### config.mk
export PLATFORM = ihp-sg13g2
export DESIGN_NAME = spi_req_arbiter
export DESIGN_NICKNAME = d
export VERILOG_FILES = /design/src/rtl/spi_bridge_pkg.sv /design/src/rtl/spi_tag_fifo.sv /design/src/rtl/spi_req_arbiter.sv
export SDC_FILE = /design/constraint.sdc
export NUM_CORES = 1
export LEC_CHECK = 0
export BUFFER_PORTS_ARGS = -buffer_cell sg13g2_buf_2
export CAP_MARGIN = 20
export CORE_MARGIN = 20
export CORE_UTILIZATION = 52
export CTS_CLUSTER_DIAMETER = 120
export DETAILED_ROUTE_END_ITERATION = 8
export HOLD_SLACK_MARGIN = 0.15
export PLACE_DENSITY_LB_ADDON = 0.08
export SYNTH_ARGS = -nofsm -noshare
export SYNTH_HDL_FRONTEND = slang
export SYNTH_SLANG_ARGS = --single-unit
### constraint.sdc
create_clock -name SCLK -period 5 [get_ports SCLK]
set_input_delay 1.5 -clock SCLK [delete_from_list [all_inputs] [get_ports SCLK]]
set_output_delay 1.5 -clock SCLK [all_outputs]
set_load 0.01 [all_outputs]
### src/rtl/spi_bridge_pkg.sv
// Shared definitions for the SPI request bridge: frame layout, widths,
// response-FSM states and the frame packing helper.
package spi_bridge_pkg;

  localparam int FRAME_W        = 41;
  localparam int ADDR_W         = 8;
  localparam int DATA_W         = 32;
  localparam int FRAME_WR_BIT   = 40;
  localparam int FRAME_ADDR_MSB = 39;
  localparam int FRAME_ADDR_LSB = 32;
  localparam int FRAME_DATA_MSB = 31;
  localparam int FRAME_DATA_LSB = 0;

  localparam logic [DATA_W-1:0] TIMEOUT_DATA = 32'hDEAD_BEEF;

  typedef enum logic [1:0] {
    R_IDLE    = 2'd0,
    R_WAIT    = 2'd1,
    R_DELIVER = 2'd2
  } rsp_state_e;

  // Reads carry no payload, so their data field is forced to zero.
  function automatic logic [FRAME_W-1:0] pack_frame(input logic              wr,
                                                    input logic [ADDR_W-1:0] addr,
                                                    input logic [DATA_W-1:0] wdata);
    logic [FRAME_W-1:0] f;
    f                                 = '0;
    f[FRAME_WR_BIT]                   = wr;
    f[FRAME_ADDR_MSB:FRAME_ADDR_LSB]  = addr;
    f[FRAME_DATA_MSB:FRAME_DATA_LSB]  = wr ? wdata : 32'd0;
    return f;
  endfunction

endpackage

### src/rtl/spi_tag_fifo.sv
// Small FIFO holding the requester index of every outstanding read, in
// issue order; DEPTH must be a power of two.
module spi_tag_fifo
  import spi_bridge_pkg::*;
#(
  parameter int DEPTH = 4,
  parameter int WIDTH = 2
) (
  input  logic             clk,
  input  logic             rst,
  input  logic             push,
  input  logic             pop,
  input  logic [WIDTH-1:0] din,
  output logic [WIDTH-1:0] dout,
  output logic             full,
  output logic             empty
);

  localparam int AW = $clog2(DEPTH);

  logic [WIDTH-1:0] r_mem [DEPTH];
  logic [AW-1:0]    r_wr_ptr;
  logic [AW-1:0]    r_rd_ptr;
  logic [AW:0]      r_count;
  logic             w_push;
  logic             w_pop;

  assign w_push = push & ~full;
  assign w_pop  = pop & ~empty;
  assign full   = (r_count == (AW+1)'(DEPTH));
  assign empty  = (r_count == '0);
  assign dout   = r_mem[r_rd_ptr];

  always_ff @(posedge clk) begin
    if (w_push) begin
      r_mem[r_wr_ptr] <= din;
    end
  end

  // Simultaneous push and pop leaves the occupancy unchanged.
  always_ff @(posedge clk or posedge rst) begin
    if (rst) begin
      r_wr_ptr <= '0;
      r_rd_ptr <= '0;
      r_count  <= '0;
    end else begin
      if (w_push) r_wr_ptr <= r_wr_ptr + 1'b1;
      if (w_pop)  r_rd_ptr <= r_rd_ptr + 1'b1;
      case ({w_push, w_pop})
        2'b10:   r_count <= r_count + 1'b1;
        2'b01:   r_count <= r_count - 1'b1;
        default: r_count <= r_count;
      endcase
    end
  end

endmodule

### src/rtl/spi_req_arbiter.sv
// Round-robin arbiter from N_REQ requesters onto an SPI TX/RX FIFO pair with
// in-order read-response routing. Optional read timeout: SPI_ARB_TIMEOUT_EN.
module spi_req_arbiter
  import spi_bridge_pkg::*;
#(
  parameter int N_REQ       = 4,
  parameter int TAG_DEPTH   = 4,
  parameter int TIMEOUT_CYC = 1024
) (
  input  logic                    SCLK,
  input  logic                    SRESET,
  input  logic [N_REQ-1:0]        req_valid,
  input  logic [N_REQ-1:0]        req_write,
  input  logic [ADDR_W*N_REQ-1:0] req_addr,
  input  logic [DATA_W*N_REQ-1:0] req_wdata,
  output logic [N_REQ-1:0]        req_ready,
  output logic [FRAME_W-1:0]      Tx_FIFO_data_out,
  output logic                    Tx_FIFO_write_en,
  input  logic                    Tx_FIFO_full,
  input  logic [DATA_W-1:0]       Rx_FIFO_data_in,
  output logic                    Rx_FIFO_read_en,
  input  logic                    Rx_FIFO_empty,
  output logic [N_REQ-1:0]        rsp_valid,
  output logic [DATA_W-1:0]       rsp_data,
  output logic                    rsp_err
);

  localparam int TAG_W = $clog2(N_REQ);

  logic [N_REQ-1:0]   w_elig;
  logic [N_REQ-1:0]   w_grant_oh;
  logic [N_REQ-1:0]   w_head_oh;
  logic [TAG_W-1:0]   w_grant_idx;
  logic [TAG_W-1:0]   w_idx;
  logic               w_hit;
  logic               w_found;
  logic               w_gate;
  logic               w_hs;
  logic [FRAME_W-1:0] w_sel_frame;
  logic               w_tag_push;
  logic               w_tag_pop;
  logic               w_tag_full;
  logic               w_tag_empty;
  logic [TAG_W-1:0]   w_tag_head;

  logic [TAG_W-1:0]   r_ptr;
  logic               r_tx_we;
  logic [FRAME_W-1:0] r_frame;

  rsp_state_e         r_state;
  rsp_state_e         w_state_nx;
  logic               r_rd_en;
  logic               w_rd_en_nx;
  logic [N_REQ-1:0]   r_rsp_valid;
  logic [N_REQ-1:0]   w_rsp_valid_nx;
  logic [DATA_W-1:0]  r_rsp_data;
  logic [DATA_W-1:0]  w_rsp_data_nx;

`ifdef SPI_ARB_TIMEOUT_EN
  localparam int TO_W = $clog2(TIMEOUT_CYC + 1);
  logic [TO_W-1:0]    r_to_cnt;
  logic [TO_W-1:0]    w_to_cnt_nx;
  logic               r_rsp_err;
  logic               w_rsp_err_nx;
  assign rsp_err = r_rsp_err;
`else
  assign rsp_err = 1'b0;
`endif

  // A read may only be granted while there is room to remember its owner.
  assign w_elig     = req_valid & (req_write | {N_REQ{~w_tag_full}});
  assign w_gate     = ~SRESET & ~Tx_FIFO_full & ~r_tx_we;
  assign w_hs       = w_found & w_gate;
  assign w_tag_push = w_hs & ~req_write[w_grant_idx];

  // Search starts one past the last granted requester, wrapping at N_REQ.
  always_comb begin
    w_idx       = r_ptr;
    w_hit       = 1'b0;
    w_found     = 1'b0;
    w_grant_idx = '0;
    w_grant_oh  = '0;
    w_sel_frame = '0;
    w_head_oh   = '0;
    for (int k = 0; k < N_REQ; k++) begin
      w_idx       = (w_idx == TAG_W'(N_REQ-1)) ? '0 : w_idx + 1'b1;
      w_hit       = ~w_found & w_elig[w_idx];
      w_grant_idx = w_hit ? w_idx : w_grant_idx;
      w_found     = w_found | w_hit;
    end
    for (int i = 0; i < N_REQ; i++) begin
      w_grant_oh[i] = w_hs & (w_grant_idx == TAG_W'(i));
      w_head_oh[i]  = (w_tag_head == TAG_W'(i));
      w_sel_frame   = w_sel_frame |
                      ((w_grant_idx == TAG_W'(i)) ?
                       pack_frame(req_write[i], req_addr[ADDR_W*i +: ADDR_W],
                                  req_wdata[DATA_W*i +: DATA_W]) : '0);
    end
  end

  assign req_ready = w_grant_oh;

  // Frame register; the write-enable blocks the next grant, giving one frame per 2 cycles.
  always_ff @(posedge SCLK or posedge SRESET) begin
    if (SRESET) begin
      r_ptr   <= TAG_W'(N_REQ-1);
      r_tx_we <= 1'b0;
      r_frame <= '0;
    end else begin
      r_tx_we <= w_hs;
      if (w_hs) begin
        r_ptr   <= w_grant_idx;
        r_frame <= w_sel_frame;
      end
    end
  end

  assign Tx_FIFO_write_en = r_tx_we;
  assign Tx_FIFO_data_out = r_frame;

  spi_tag_fifo #(
    .DEPTH (TAG_DEPTH),
    .WIDTH (TAG_W)
  ) u_tag_fifo (
    .clk   (SCLK),
    .rst   (SRESET),
    .push  (w_tag_push),
    .pop   (w_tag_pop),
    .din   (w_grant_idx),
    .dout  (w_tag_head),
    .full  (w_tag_full),
    .empty (w_tag_empty)
  );

  // R_WAIT spans the pop cycle (r_rd_en high) and the data cycle that follows.
  always_comb begin
    w_state_nx     = r_state;
    w_rd_en_nx     = 1'b0;
    w_rsp_valid_nx = '0;
    w_rsp_data_nx  = r_rsp_data;
    w_tag_pop      = 1'b0;
`ifdef SPI_ARB_TIMEOUT_EN
    w_to_cnt_nx    = r_to_cnt;
    w_rsp_err_nx   = 1'b0;
`endif
    case (r_state)
      R_IDLE: begin
        if (!w_tag_empty && !Rx_FIFO_empty) begin
          w_state_nx = R_WAIT;
          w_rd_en_nx = 1'b1;
`ifdef SPI_ARB_TIMEOUT_EN
          w_to_cnt_nx = '0;
`endif
        end else begin
`ifdef SPI_ARB_TIMEOUT_EN
          if (!w_tag_empty) begin
            if (r_to_cnt == TO_W'(TIMEOUT_CYC-1)) begin
              w_state_nx     = R_DELIVER;
              w_rsp_valid_nx = w_head_oh;
              w_rsp_data_nx  = TIMEOUT_DATA;
              w_rsp_err_nx   = 1'b1;
              w_to_cnt_nx    = '0;
            end else begin
              w_to_cnt_nx = r_to_cnt + 1'b1;
            end
          end else begin
            w_to_cnt_nx = r_to_cnt;
          end
`else
          w_state_nx = R_IDLE;
`endif
        end
      end
      R_WAIT: begin
        if (r_rd_en) begin
          w_state_nx = R_WAIT;
        end else begin
          w_state_nx     = R_DELIVER;
          w_rsp_valid_nx = w_head_oh;
          w_rsp_data_nx  = Rx_FIFO_data_in;
        end
      end
      R_DELIVER: begin
        w_tag_pop  = 1'b1;
        w_state_nx = R_IDLE;
      end
      default: begin
        w_state_nx = R_IDLE;
      end
    endcase
  end

  // Response FSM state and registered response/pop outputs.
  always_ff @(posedge SCLK or posedge SRESET) begin
    if (SRESET) begin
      r_state     <= R_IDLE;
      r_rd_en     <= 1'b0;
      r_rsp_valid <= '0;
      r_rsp_data  <= '0;
`ifdef SPI_ARB_TIMEOUT_EN
      r_to_cnt    <= '0;
      r_rsp_err   <= 1'b0;
`endif
    end else begin
      r_state     <= w_state_nx;
      r_rd_en     <= w_rd_en_nx;
      r_rsp_valid <= w_rsp_valid_nx;
      r_rsp_data  <= w_rsp_data_nx;
`ifdef SPI_ARB_TIMEOUT_EN
      r_to_cnt    <= w_to_cnt_nx;
      r_rsp_err   <= w_rsp_err_nx;
`endif
    end
  end

  assign Rx_FIFO_read_en = r_rd_en;
  assign rsp_valid       = r_rsp_valid;
  assign rsp_data        = r_rsp_data;

endmodule

# == After elaboration in Yosys (flattened, before gate mapping) ==
# Memories as Yosys holds them, arrays and structs flattened.
# Index checks and enable logic that the tools add are counted.
# word_totals
ramBits,8
output_inout_bits,84
input_bits,204
memories,1
register_bits,90
wordCells,116
# mem_list
name,depth,width,read_ports,rd_clocked_by_memory_dff,wr,line_no,source
u_tag_fifo.r_mem,4,2,1,0,1,spi_tag_fifo.sv:21,logic [WIDTH-1:0] r_mem [DEPTH];
# classes
n_lt_le_gt_ge,5
mux,37
eq_ne,15
n_bitwise,31
n_addsub,8
n_reduce_logical,9
# op_table
operator,count
41-bit two-way mux,4
32-bit two-way mux,4
41-bit bitwise OR,3
2-bit == test (second input constant),10
2-bit two-way mux,9
2-bit by 3-bit < comparator with 1-bit output (second input constant),5
1-bit AND,13
2-bit by 1-bit adder with 2-bit output (second input constant),6
1-bit two-way mux,11
1-bit binary-select mux with 2-bit select,5
1-bit inverter,10
2-bit by 1-bit == test with 1-bit output (second input constant),4
4-bit two-way mux,2
2-bit zero test,3
3-bit case mux with 2 select lines,1
4-bit AND,1
4-bit bitwise OR,1
2-bit case mux with 2 select lines,1
3-bit by 1-bit adder with 3-bit output (second input constant),1
3-bit == test (second input constant),1
3-bit zero test,1
1-bit bitwise OR,3
3-bit by 1-bit subtractor with 3-bit output (second input constant),1
1-bit zero test,2
3 further kinds,3

# == Longest topological paths before layout ==
# Gate-level depths: netlist of run 1.
# logic_depth
depth_word,22
depth_mapped,13

# == Modules after synthesis ==
# From an unflattened synthesis of run 1, not the netlist that was laid out.
# hier_totals
cells_unflattened,542
area_unflattened_um2,10285.6
# modules_own_cells
module,cells_each,seq_area_each_um2,instances,area_each_um2
spi_req_arbiter,483,4066.1,1,8959.4
spi_tag_fifo,59,734.8,1,1326.3

# == Worst setup path after synthesis of run 1 ==
# OpenSTA, ideal clock, no wires.
# synth_timing
path_kind,input -> output
startpoint,input req_write[1]
endpoint,output req_ready[3]
stages,11
t_arrival_ns,2.575
n_path_buf,5
path_slack_ns,0.925
cell_sequence,buf_4 > nand2b_1 > o21ai_1 > buf_4 > a21oi_1 > o21ai_1 > nand2_1 > buf_4 > buf_4 > buf_2 > and2_1
# synth_via
elab_chain_len,15
elab_cells_between_ends,26
cone_classes,1 x eq/ne; 12 x mux; 13 x bitwise
# synth_lines
element,line_no,source
from (decl),spi_req_arbiter.sv:13,"input logic [N_REQ-1:0] req_write,"
4-bit bitwise OR *,spi_req_arbiter.sv:71,assign w_elig = req_valid & (req_write | {N_REQ{~w_tag_full}});
4-bit AND *,spi_req_arbiter.sv:71,
1-bit binary-select mux with 2-bit select,spi_req_arbiter.sv:87,w_hit = ~w_found & w_elig[w_idx];
1-bit two-way mux (not written as such),spi_req_arbiter.sv:87,
1-bit inverter,spi_req_arbiter.sv:87,
1-bit AND,spi_req_arbiter.sv:87,
1-bit bitwise OR,spi_req_arbiter.sv:89,w_found = w_found | w_hit;
1-bit inverter,spi_req_arbiter.sv:87,
1-bit AND,spi_req_arbiter.sv:87,
1-bit bitwise OR,spi_req_arbiter.sv:89,
1-bit inverter,spi_req_arbiter.sv:87,
1-bit AND,spi_req_arbiter.sv:87,
2-bit two-way mux / 1-bit bitwise OR (equally long branches),"spi_req_arbiter.sv:88, spi_req_arbiter.sv:89",
2-bit == test / 1-bit AND (equally long branches),"spi_req_arbiter.sv:92, spi_req_arbiter.sv:73",
1-bit AND *,spi_req_arbiter.sv:92,w_grant_oh[i] = w_hs & (w_grant_idx == TAG_W'(i));
to (decl),spi_req_arbiter.sv:16,"output logic [N_REQ-1:0] req_ready,"
# Mark *: on every way between the ends. The rest lies on a longest branch, timed or not. The select of a mux whose other input is x is not followed.

# == Worst setup path in the final report of run 1 ==
# layout_timing
startpoint,input req_write[3]
endpoint,output req_ready[0]
# layout_via
elab_chain_len,15
elab_cells_between_ends,26
cone_classes,12 x mux; 13 x bitwise; 1 x reduce/logical
# layout_lines
element,line_no
4-bit bitwise OR *,spi_req_arbiter.sv:71
4-bit AND *,spi_req_arbiter.sv:71
1-bit binary-select mux with 2-bit select,spi_req_arbiter.sv:87
1-bit two-way mux (not written as such),spi_req_arbiter.sv:87
1-bit inverter,spi_req_arbiter.sv:87
1-bit AND,spi_req_arbiter.sv:87
1-bit bitwise OR,spi_req_arbiter.sv:89
1-bit inverter,spi_req_arbiter.sv:87
1-bit AND,spi_req_arbiter.sv:87
1-bit bitwise OR,spi_req_arbiter.sv:89
1-bit inverter,spi_req_arbiter.sv:87
1-bit AND,spi_req_arbiter.sv:87
1-bit bitwise OR / 2-bit two-way mux (equally long branches),"spi_req_arbiter.sv:89, spi_req_arbiter.sv:88"
1-bit AND / 2-bit zero test (equally long branches),"spi_req_arbiter.sv:73, spi_req_arbiter.sv:92"
1-bit AND *,spi_req_arbiter.sv:92
# Marks and branches as above.

==> run metrics, run 1 <==
status finished, violations left; failing checks fanout limit; Critical R2R Capture Tx_FIFO_data_out[13]; Vias/cell slightly above 6; initial DRC count 285; Req. time, crit path about 3.5 ns; hold_sp Tx_FIFO_data_out[35]; Hold-fix buffers, CTS 0; Simple-Gate Fraction of Synth Area ~11%; slew of the pin with the lowest slew margin roughly 0.54 ns; Reg power frac a little over half; post-synthesis xor/xnor area fraction 0.927%; max-fanout violation count 1; Sinks on Clock Net 98; Arr. time, crit path between 2 and 3 ns; TNS Setup 0 ns; core area around 17000 um2; combinational power share 30.0%; Tmin final 4.32 ns; Max-Cap Viols 0; PD cells between 200 and 250 nW/um2; # H-tree levels 4; DP HPWL about 23 mm; vias in the first global route between 5000 and 6000; worst hold path type flip-flop to flip-flop; RSZ-0062 raised after global routing false; Post-CTS Resized 0; largest family of logic cells by synthesized area compound AO/OA/AOI/OAI gates; f_max ~0.23 GHz; Post-route DRC 0; DR vias about 5200; Fin. Hold Viols 0; post-CTS setup buffer count 0; Die H 174 um; Clk Latency, worst-skew pair around 0.34 ns; compound-gate portion of the synthesized area 15.5%; WS Path Type primary input to output pin; largest net degree at the start of global routing 17; Clock Skew roughly 0.013 ns; io pins about 290; Register-to-Register Path Depth 12; DRT Wirelength 27.4 mm; cell count after synthesis just over 500; WHS Path Cells 2; grt ovf 0; Final Wtd Congestion approximately 0.63; TritonCTS Buffers 17; Initial Utilization 54.6%; P_int between 2 and 2.5 mW; setup slack, reg-to-reg between 2 and 3 ns; Clk pwr share between 15 and 20%; CTS tree built; Reg-to-Reg Start u_tag_fifo.r_count[2]; ant diodes 0; post-synth design cell area ~9400 um2; YS warnings 1; routed len/inst 32.3 um; Port Buf Inserts ~290; root buffer cell buf_4; Startpoint Class primary input; n_taps 0; post-layout util between 70 and 80%; Worst Hold Path EP Tx_FIFO_data_out[35]; switching share of power roughly a quarter; syn avg cell area ~18 um2; worst setup path startpoint req_write[3]; first drt pass iteration count 5; share of cells above drive strength 1 35.8%; die width about 170 um; nets@finish roughly 1000; ANT nets after route 0; Pleak approximately 380 nW; first-pass GRT wire length around 40 mm; Slew Limit Headroom 78.5%; multiplexer share of the synthesized area between 10% and 20%; Final Power between 2 and 3 mW; CP Max Fanout 7; total track usage 11.7%; final-report max-slew violation count 0; most common cell after layout, fill and taps aside buf_2; CTS Buffer Depth 2; Layout fillers 808; Layout area overhead 33.0%; Switching Power roughly 740 uW; maximum vdd ir drop 0.00611 V; CP endpoint kind output pin; Rows 34; Seq/Total Area, Yosys slightly above 50%; CTS clock-pin slew for the worst setup and hold paths 0.04 ns; crit share post-route a little under nine tenths; area of the die around 30000 um2; initial antenna violation count 0; commonest non-fill, non-tap cells in the layout buf_2, dfrbpq_1, mux2_1, buf_1, a22oi_1; Setup-failing EPs final 0; Netlist cell types 30; Synth Register Bits 98
-- kinds of logic (layout without fill, tap and decap cells) --
family	Yosys count	after routing
DFF	98	98
xor gates and xnor gates	6	6
AOI/OAI and AO/OA	135	135
buffers and inverters	77	403
and+or+nand+nor	120	120
other	2	9
muxes	77	77
-- sequential cells by signal, summed over array words and instances, names as in the netlist --
signal,cells
Rx_FIFO_read_en,1
r_state,2
rsp_valid,4
Tx_FIFO_data_out,41
u_tag_fifo.r_rd_ptr,2
Tx_FIFO_write_en,1
rsp_data,32
r_ptr,2
u_tag_fifo.r_mem,8
u_tag_fifo.r_count,3
u_tag_fifo.r_wr_ptr,2
-- worst max path at each step --
stage                               to  cells past startpoint
after global placement    req_ready[0]                     10
after floorplan           req_ready[3]                     11
final                     req_ready[0]                     10
after detailed placement  req_ready[0]                     10
after global routing      req_ready[0]                     10
after CTS                 req_ready[0]                     10
-- Yosys cell counts --
cell / n / area share (%)
buf_2: 14 / 1.4
a21oi_1: 23 / 2.2
xnor2_1: 5 / 0.77
or2_1: 2 / 0.19
nor4_2: 1 / 0.23
buf_1: 28 / 2.2
tielo: 1 / 0.077
mux4_1: 2 / 0.81
dfrbpq_1: 98 / 51
nand2_1: 48 / 3.7
a22oi_1: 50 / 5.8
o21ai_1: 33 / 3.2
buf_4: 7 / 1.1
nand3_1: 16 / 1.5
inv_1: 28 / 1.6
xor2_1: 1 / 0.15
nand2b_1: 5 / 0.48
tiehi: 1 / 0.077
a21o_1: 8 / 1.1
nor2b_1: 9 / 0.87
and3_1: 2 / 0.27
nor4_1: 2 / 0.23
nand3b_1: 2 / 0.27
nor2_1: 16 / 1.2
a221oi_1: 21 / 3.2
nand4_1: 1 / 0.12
and4_1: 2 / 0.31
nor3_1: 5 / 0.48
mux2_1: 75 / 14
and2_1: 9 / 0.87
-- power groups by stage --
stage | Combinational (mW) | Sequential [mW] | Clock [mW]
global placement | 0.856 | 1.59 | 0
floorplan | 0.486 | 1.62 | 0
detailed placement | 0.874 | 1.60 | 0
CTS | 0.880 | 1.60 | 0.457
global route | 0.947 | 1.62 | 0.480
finish | 0.877 | 1.60 | 0.450
-- critical path, cell delays in order --
cell and delay [ns]:
buf_2 0.08, nand2b_1 0.08, o21ai_1 0.28, and2_1 0.20
nand2b_1 0.09, a22oi_1 0.07, o21ai_1 0.10, buf_1 0.19
and2_1 0.13, buf_2 0.09
-- metal layers --
layer	vias up	track usage [%]	routed length (um)
Metal1	2575	-	-
Metal2	2466	28.8	13700
Metal3	173	19.2	12700
Metal4	0	0.0295	955
Metal5	-	0	0
-- final cells by class --
class / instances / area, um2 / share of cell area (%)
sequential: 98 / 4800 / 38.4
clock buffer: 17 / 392 / 3.13
tie: 9 / 65.3 / 0.522
timing repair buffer: 344 / 3020 / 24.1
inverter: 28 / 152 / 1.22
clock inverter: 14 / 76.2 / 0.610
multi-input combinational: 338 / 4000 / 32.0
-- through the flow --
stage	hold slack, ns	cells	setup WS, ns	area (um2)
finish	0.285	848	0.683	12500
global route	0.301	848	0.588	12500
CTS	0.287	848	0.692	12500
detailed placement	0.276	817	0.708	12000
global placement	0.267	817	0.757	12000
floorplan	0.257	522	0.925	9450
No activity file was read; power rests on OpenSTA's default activity.
==> inputs of run 2 (changes only) <==
--- a/config.mk
+++ b/config.mk
@@ -8,7 +8,7 @@
 export BUFFER_PORTS_ARGS = -buffer_cell sg13g2_buf_2
 export CAP_MARGIN = 20
 export CORE_MARGIN = 20
-export CORE_UTILIZATION = 52
+export CORE_UTILIZATION = 43
 export CTS_CLUSTER_DIAMETER = 120
 export DETAILED_ROUTE_END_ITERATION = 8
 export HOLD_SLACK_MARGIN = 0.15
==> constraint.sdc (replaced) <==
create_clock -name SCLK -period 3.55 [get_ports SCLK]
set_input_delay 1.065 -clock SCLK [delete_from_list [all_inputs] [get_ports SCLK]]
set_output_delay 1.065 -clock SCLK [all_outputs]
set_load 0.01 [all_outputs]
==> run metrics, run 2 (synthesized netlist as in run 1, its figures left out) <==
status finished, violations left; failing checks fanout limit; Post-Place Worst Slack 0.201 ns (-0.507 ns); Initial Utilization 44.4% (-10 points); post-layout util 60.8% (-12 points); maximum vdd ir drop 0.00324 V (-47%); P_int 3.41 mW (+56%); combinational power share 27.3% (-2.7 points); Die H 188 um (+7.7%); max-fanout violation count 1 (unchanged); Slew Limit Headroom 85.0% (+6.5 points); f_max 0.297 GHz; gr busiest metal Metal2; Arr. time, crit path 2.30 ns (-0.52 ns); first-pass GRT wire length 39.9 mm (+0.20%); Largest register FFs 41 (unchanged); GR Layer Usage Metal2 23.5% (-5.2 points); Register-to-Register Path Depth 12 (unchanged); n_taps 0 (unchanged); PnR worst setup slack 0.187 ns (-0.495 ns); CTS tree built; Port Buf Inserts 286 (unchanged); placed cells 818 (+0.12%); Startpoint Class primary input; Metal3 Resource Use GR 17.8% (-1.4 points); worst hold path type flip-flop to flip-flop; ant diodes 0 (unchanged); Reg power frac 50.0% (-4.6 points); CTS clock-pin slew for the worst setup and hold paths 0.03 ns (about the same); switching share of power 24.1% (-1.2 points); Final Cell Area 12900 um2 (+2.9%); area of the die 35300 um2 (+16%); grt Metal4 use 0% (-0.029 points); die width 188 um (+7.7%); Req. time, crit path 2.48 ns (-1.02 ns); post-CTS setup buffer count 0 (unchanged); Switching Power 1.09 mW (+47%); Fin. Hold Viols 0 (unchanged); ANT nets after route 0 (unchanged); Clock Skew 0.00519 ns (-0.00732 ns); Pleak 606 nW (+60%); root buffer cell buf_8; DP HPWL 23.3 mm (-0.37%); slew of the pin with the lowest slew margin 0.376 ns (-0.164 ns); placed inst area 12000 um2 (about the same); CTS Buffer Depth 2 (unchanged); core area 21200 um2 (+23%); share of cells above drive strength 1 35.8% (-0.042 points); TNS Setup 0 ns (unchanged); DR vias 4977 (-4.5%); first drt pass iteration count 5 (unchanged); # H-tree levels 4 (unchanged); Layout fillers 1136 (+41%); Clk Latency, worst-skew pair 0.29 ns (-0.05 ns); initial DRC count 290 (+1.8%); total track usage 10.2% (-1.5 points); Tmin final 3.36 ns; Hold-fix buffers, CTS 0 (unchanged); CP Max Fanout 8 (+1); Max-Cap Viols 0 (unchanged); crit share post-route around 95%; TritonCTS Buffers 17 (unchanged); grt ovf 0 (unchanged); WHS Path Cells 1 (-1); PD cells 350 nW/um2 (+50%); most common cell after layout, fill and taps aside buf_2; Final Power 4.50 mW (+54%); WS Path Type primary input to output pin; vias in the first global route 5330 (+1.6%); Post-route DRC 0 (unchanged); Vias/cell 5.86 (-4.7%); hold_ws 0.283 ns (-0.00144 ns); Layout Cells excl Fill 849 (+0.12%); multi-input combinational cell area 4000 um2 (unchanged); FF+latch area 4800 um2 (unchanged); Sinks on Clock Net 98 (unchanged); RSZ-0062 raised after global routing false; nets@finish 1041 (+0.096%); Clk pwr share 22.8% (+7.4 points); Post-CTS Resized 0 (unchanged); DRT Wirelength 27.6 mm (+0.68%); commonest non-fill, non-tap cells in the layout buf_2, dfrbpq_1, mux2_1, buf_1, a22oi_1; routed len/inst 32.5 um (+0.56%); io pins 288 (unchanged); largest net degree at the start of global routing 17 (unchanged); Rows 38 (+12%); Final Wtd Congestion 0.660 (+3.9%); Setup-failing EPs final 0 (unchanged); final-report max-slew violation count 0 (unchanged); Layout area overhead 36.9%; initial antenna violation count 0 (unchanged); CP endpoint kind output pin
## run 2: cell count changes in the layout (fill, tap and decap cells not counted)
cell | before | now
buf_1 | 58 | 59
buf_16 | 0 | 16
buf_4 | 1 | 0
buf_8 | 16 | 1
## run 2: area by class of cell
type / count / area share, %
Inverter: 28 / 1.18
Timing Repair Buffer: 345 / 23.5
Multi-Input combinational cell: 338 / 31.1
Tie cell: 9 / 0.508
Clock buffer: 17 / 5.82
Sequential cell: 98 / 37.3
Clock inverter: 14 / 0.592
## run 2: power by group through the flow
| stage | Combinational, mW | Clock [mW] | Sequential, mW |
|---|---|---|---|
| finish | 1.23 | 1.02 | 2.25 |
| global route | 1.34 | 1.09 | 2.28 |
| CTS | 1.24 | 1.04 | 2.25 |
| detailed placement | 1.23 | 0 | 2.26 |
| global placement | 1.21 | 0 | 2.25 |
| floorplan | 0.684 | 0 | 2.28 |
## run 2: path summary, 6_finish.rpt
| check | from | to | slack, ns |
|---|---|---|---|
| min reg2reg | r_state[0] | Rx_FIFO_read_en | 0.28 |
| min | r_state[0] | Rx_FIFO_read_en | 0.28 |
| max in group asynchronous | SRESET | rsp_data[26] | 1.72 |
| max reg2reg | u_tag_fifo.r_count[0] | Tx_FIFO_data_out[27] | 1.17 |
| min in group asynchronous | SRESET | u_tag_fifo.r_count[2] | 1.09 |
| max | req_write[0] | req_ready[0] | 0.19 |
## run 2: worst max-delay path: stages
cell	delay, ns
buf_2	0.09
nand2b_1	0.09
o21ai_1	0.31
nand4_1	0.16
nand2_1	0.19
inv_1	0.19
and2_1	0.11
buf_2	0.09
## run 2: metal layers
layer,routed length [um],part of all wire [%],vias to the layer above
Metal1,-,-,2577
Metal3,13400,48,105
Metal2,13600,49,2295
Metal4,631,2.3,0
Metal5,0,0,-
==> inputs of run 3 (changes only) <==
--- a/config.mk
+++ b/config.mk
@@ -8,7 +8,7 @@
 export BUFFER_PORTS_ARGS = -buffer_cell sg13g2_buf_2
 export CAP_MARGIN = 20
 export CORE_MARGIN = 20
-export CORE_UTILIZATION = 43
+export CORE_UTILIZATION = 52
 export CTS_CLUSTER_DIAMETER = 120
 export DETAILED_ROUTE_END_ITERATION = 8
 export HOLD_SLACK_MARGIN = 0.15
==> constraint.sdc (replaced) <==
create_clock -name SCLK -period 4.2 [get_ports SCLK]
set_input_delay 0.84 -clock SCLK [delete_from_list [all_inputs] [get_ports SCLK]]
set_output_delay 0.84 -clock SCLK [all_outputs]
set_load 0.01 [all_outputs]
==> run metrics, run 3 (synthesized netlist as in run 1, its figures left out) <==
core area 17200 um2 (-19%); Initial Utilization 54.6% (+10 points); status finished, violations left; CP Max Fanout 7 (-1); initial DRC count 295 (+1.7%); ant diodes 0 (unchanged); first drt pass iteration count 4 (-1); Critical R2R Capture Tx_FIFO_data_out[28]; placed cells 816 (-0.24%); most common cell after layout, fill and taps aside buf_2; Switching Power 873 uW (-20%); switching share of power 25.1% (+1.0 points); largest net degree at the start of global routing 17 (unchanged); WS Path Type primary input to output pin; Final Cell Area 12500 um2 (-2.9%); post-CTS setup buffer count 0 (unchanged); max-fanout violation count 1 (unchanged); post-layout util 72.6% (+12 points); PD cells 278 nW/um2 (-21%); Fin. Hold Viols 0 (unchanged); maximum vdd ir drop 0.00335 V (+3.5%); Post-route DRC 0 (unchanged); Sinks on Clock Net 98 (unchanged); Register-to-Register Path Depth 14 (+2); DRT Wirelength 27.1 mm (-1.9%); Port Buf Inserts 286 (unchanged); final-report max-slew violation count 0 (unchanged); CP endpoint kind output pin; hold_sp Tx_FIFO_data_out[2]; initial antenna violation count 0 (unchanged); DP HPWL 23.1 mm (-0.93%); Reg power frac 54.7% (+4.7 points); Worst Hold Path EP Tx_FIFO_data_out[2]; Clk pwr share 15.5% (-7.3 points); grt ovf 0 (unchanged); first-pass GRT wire length 39.9 mm (about the same); routed len/inst 31.9 um (-1.6%); Tmin final 3.15 ns; Post-CTS Resized 0 (unchanged); slew of the pin with the lowest slew margin 0.457 ns (+0.0809 ns); worst hold path type flip-flop to flip-flop; ANT nets after route 0 (unchanged); vias in the first global route 5293 (-0.69%); P_int 2.60 mW (-24%); die width 174 um (-7.1%); Die H 174 um (-7.1%); Layout Cells excl Fill 847 (-0.24%); commonest non-fill, non-tap cells in the layout buf_2, dfrbpq_1, mux2_1, buf_1, a22oi_1; Layout area overhead 32.9%; Reg-to-Reg Start u_tag_fifo.r_count[2]; combinational power share 29.9% (+2.6 points); f_max between 0.3 and 0.4 GHz; Arr. time, crit path 2.31 ns (about the same); Hold-fix buffers, CTS 0 (unchanged); CTS tree built; Setup-failing EPs final 0 (unchanged); failing checks fanout limit; area of the die 30400 um2 (-14%); share of cells above drive strength 1 35.9% (+0.085 points); placed inst area 12000 um2 (-0.12%); CTS Buffer Depth 2 (unchanged); Max-Cap Viols 0 (unchanged); Clock Skew 0.00584 ns (+0.000656 ns); setup slack, reg-to-reg 1.72 ns (+0.55 ns); CTS clock-pin slew for the worst setup and hold paths 0.04 ns (about the same); n_taps 0 (unchanged); total track usage 11.7% (+1.5 points); root buffer cell buf_4; WHS Path Cells 2 (+1); crit share post-route 74.9%; Final Wtd Congestion 0.637 (-3.4%); Clk Latency, worst-skew pair 0.33 ns (+0.04 ns); TNS Setup 0 ns (unchanged); TritonCTS Buffers 17 (unchanged); nets@finish 1039 (-0.19%); Startpoint Class primary input; RSZ-0062 raised after global routing false; Largest register FFs 41 (unchanged); Slew Limit Headroom 81.8% (-3.2 points); DR vias 5055 (+1.6%); Rows 34 (-11%); Req. time, crit path 3.36 ns (+0.88 ns); Pleak 381 nW (-37%); # H-tree levels 4 (unchanged); Vias/cell 5.97 (+1.8%); Layout fillers 807 (-29%); io pins 288 (unchanged)
-- run 3: cell types whose count changed in the layout (fill, tap and decap cells not counted) --
cell    delta
buf_1      -2
buf_4      +1
buf_16    -16
buf_8     +15
-- run 3: cell type report --
cell class	instances	area (um2)	area share, %
clock inverter	14	76.2	0.610
timing repair buffer	343	3010	24.1
clock buffer	17	392	3.14
inverter	28	152	1.22
sequential	98	4800	38.4
multi-input combinational	338	4000	32.0
tie	9	65.3	0.523
-- run 3: power groups by stage --
stage / logic, mW / clock network [mW] / registers [mW]
detailed placement: 1.04 / 0 / 1.91
floorplan: 0.578 / 0 / 1.93
global route: 1.12 / 0.584 / 1.93
global placement: 1.01 / 0 / 1.90
finish: 1.04 / 0.538 / 1.90
CTS: 1.04 / 0.549 / 1.90
-- run 3: worst max-delay path: stages --
cell	delay [ns]
buf_2	0.08
nand2b_1	0.09
o21ai_1	0.28
and2_1	0.20
nand2b_1	0.09
a22oi_1	0.07
o21ai_1	0.37
and2_1	0.19
buf_2	0.10
-- run 3: layer usage --
layer   track usage (%)  wire length, um
Metal2             28.6            13700
Metal3             19.2            12400
Metal5                0                0
Metal4            0.147              941
-- run 3: through the flow --
step / power [mW] / hold WS [ns] / worst slack [ns]
floorplan: 2.51 / 0.257 / 1.45
global route: 3.63 / 0.304 / 0.922
detailed placement: 2.94 / 0.275 / 1.09
global placement: 2.91 / 0.266 / 1.20
CTS: 3.49 / 0.287 / 1.09
finish: 3.47 / 0.283 / 1.05
-- run 3: how the worst max path moves through the flow --
stage                            start           end  depth (start not counted)
after floorplan           req_write[1]  req_ready[3]                         11
after global placement    req_write[3]  req_ready[0]                          9
after detailed placement  req_write[3]  req_ready[0]                          9
after CTS                 req_write[3]  req_ready[0]                          9
after global routing      req_write[3]  req_ready[0]                          9
final                     req_write[3]  req_ready[0]                          9
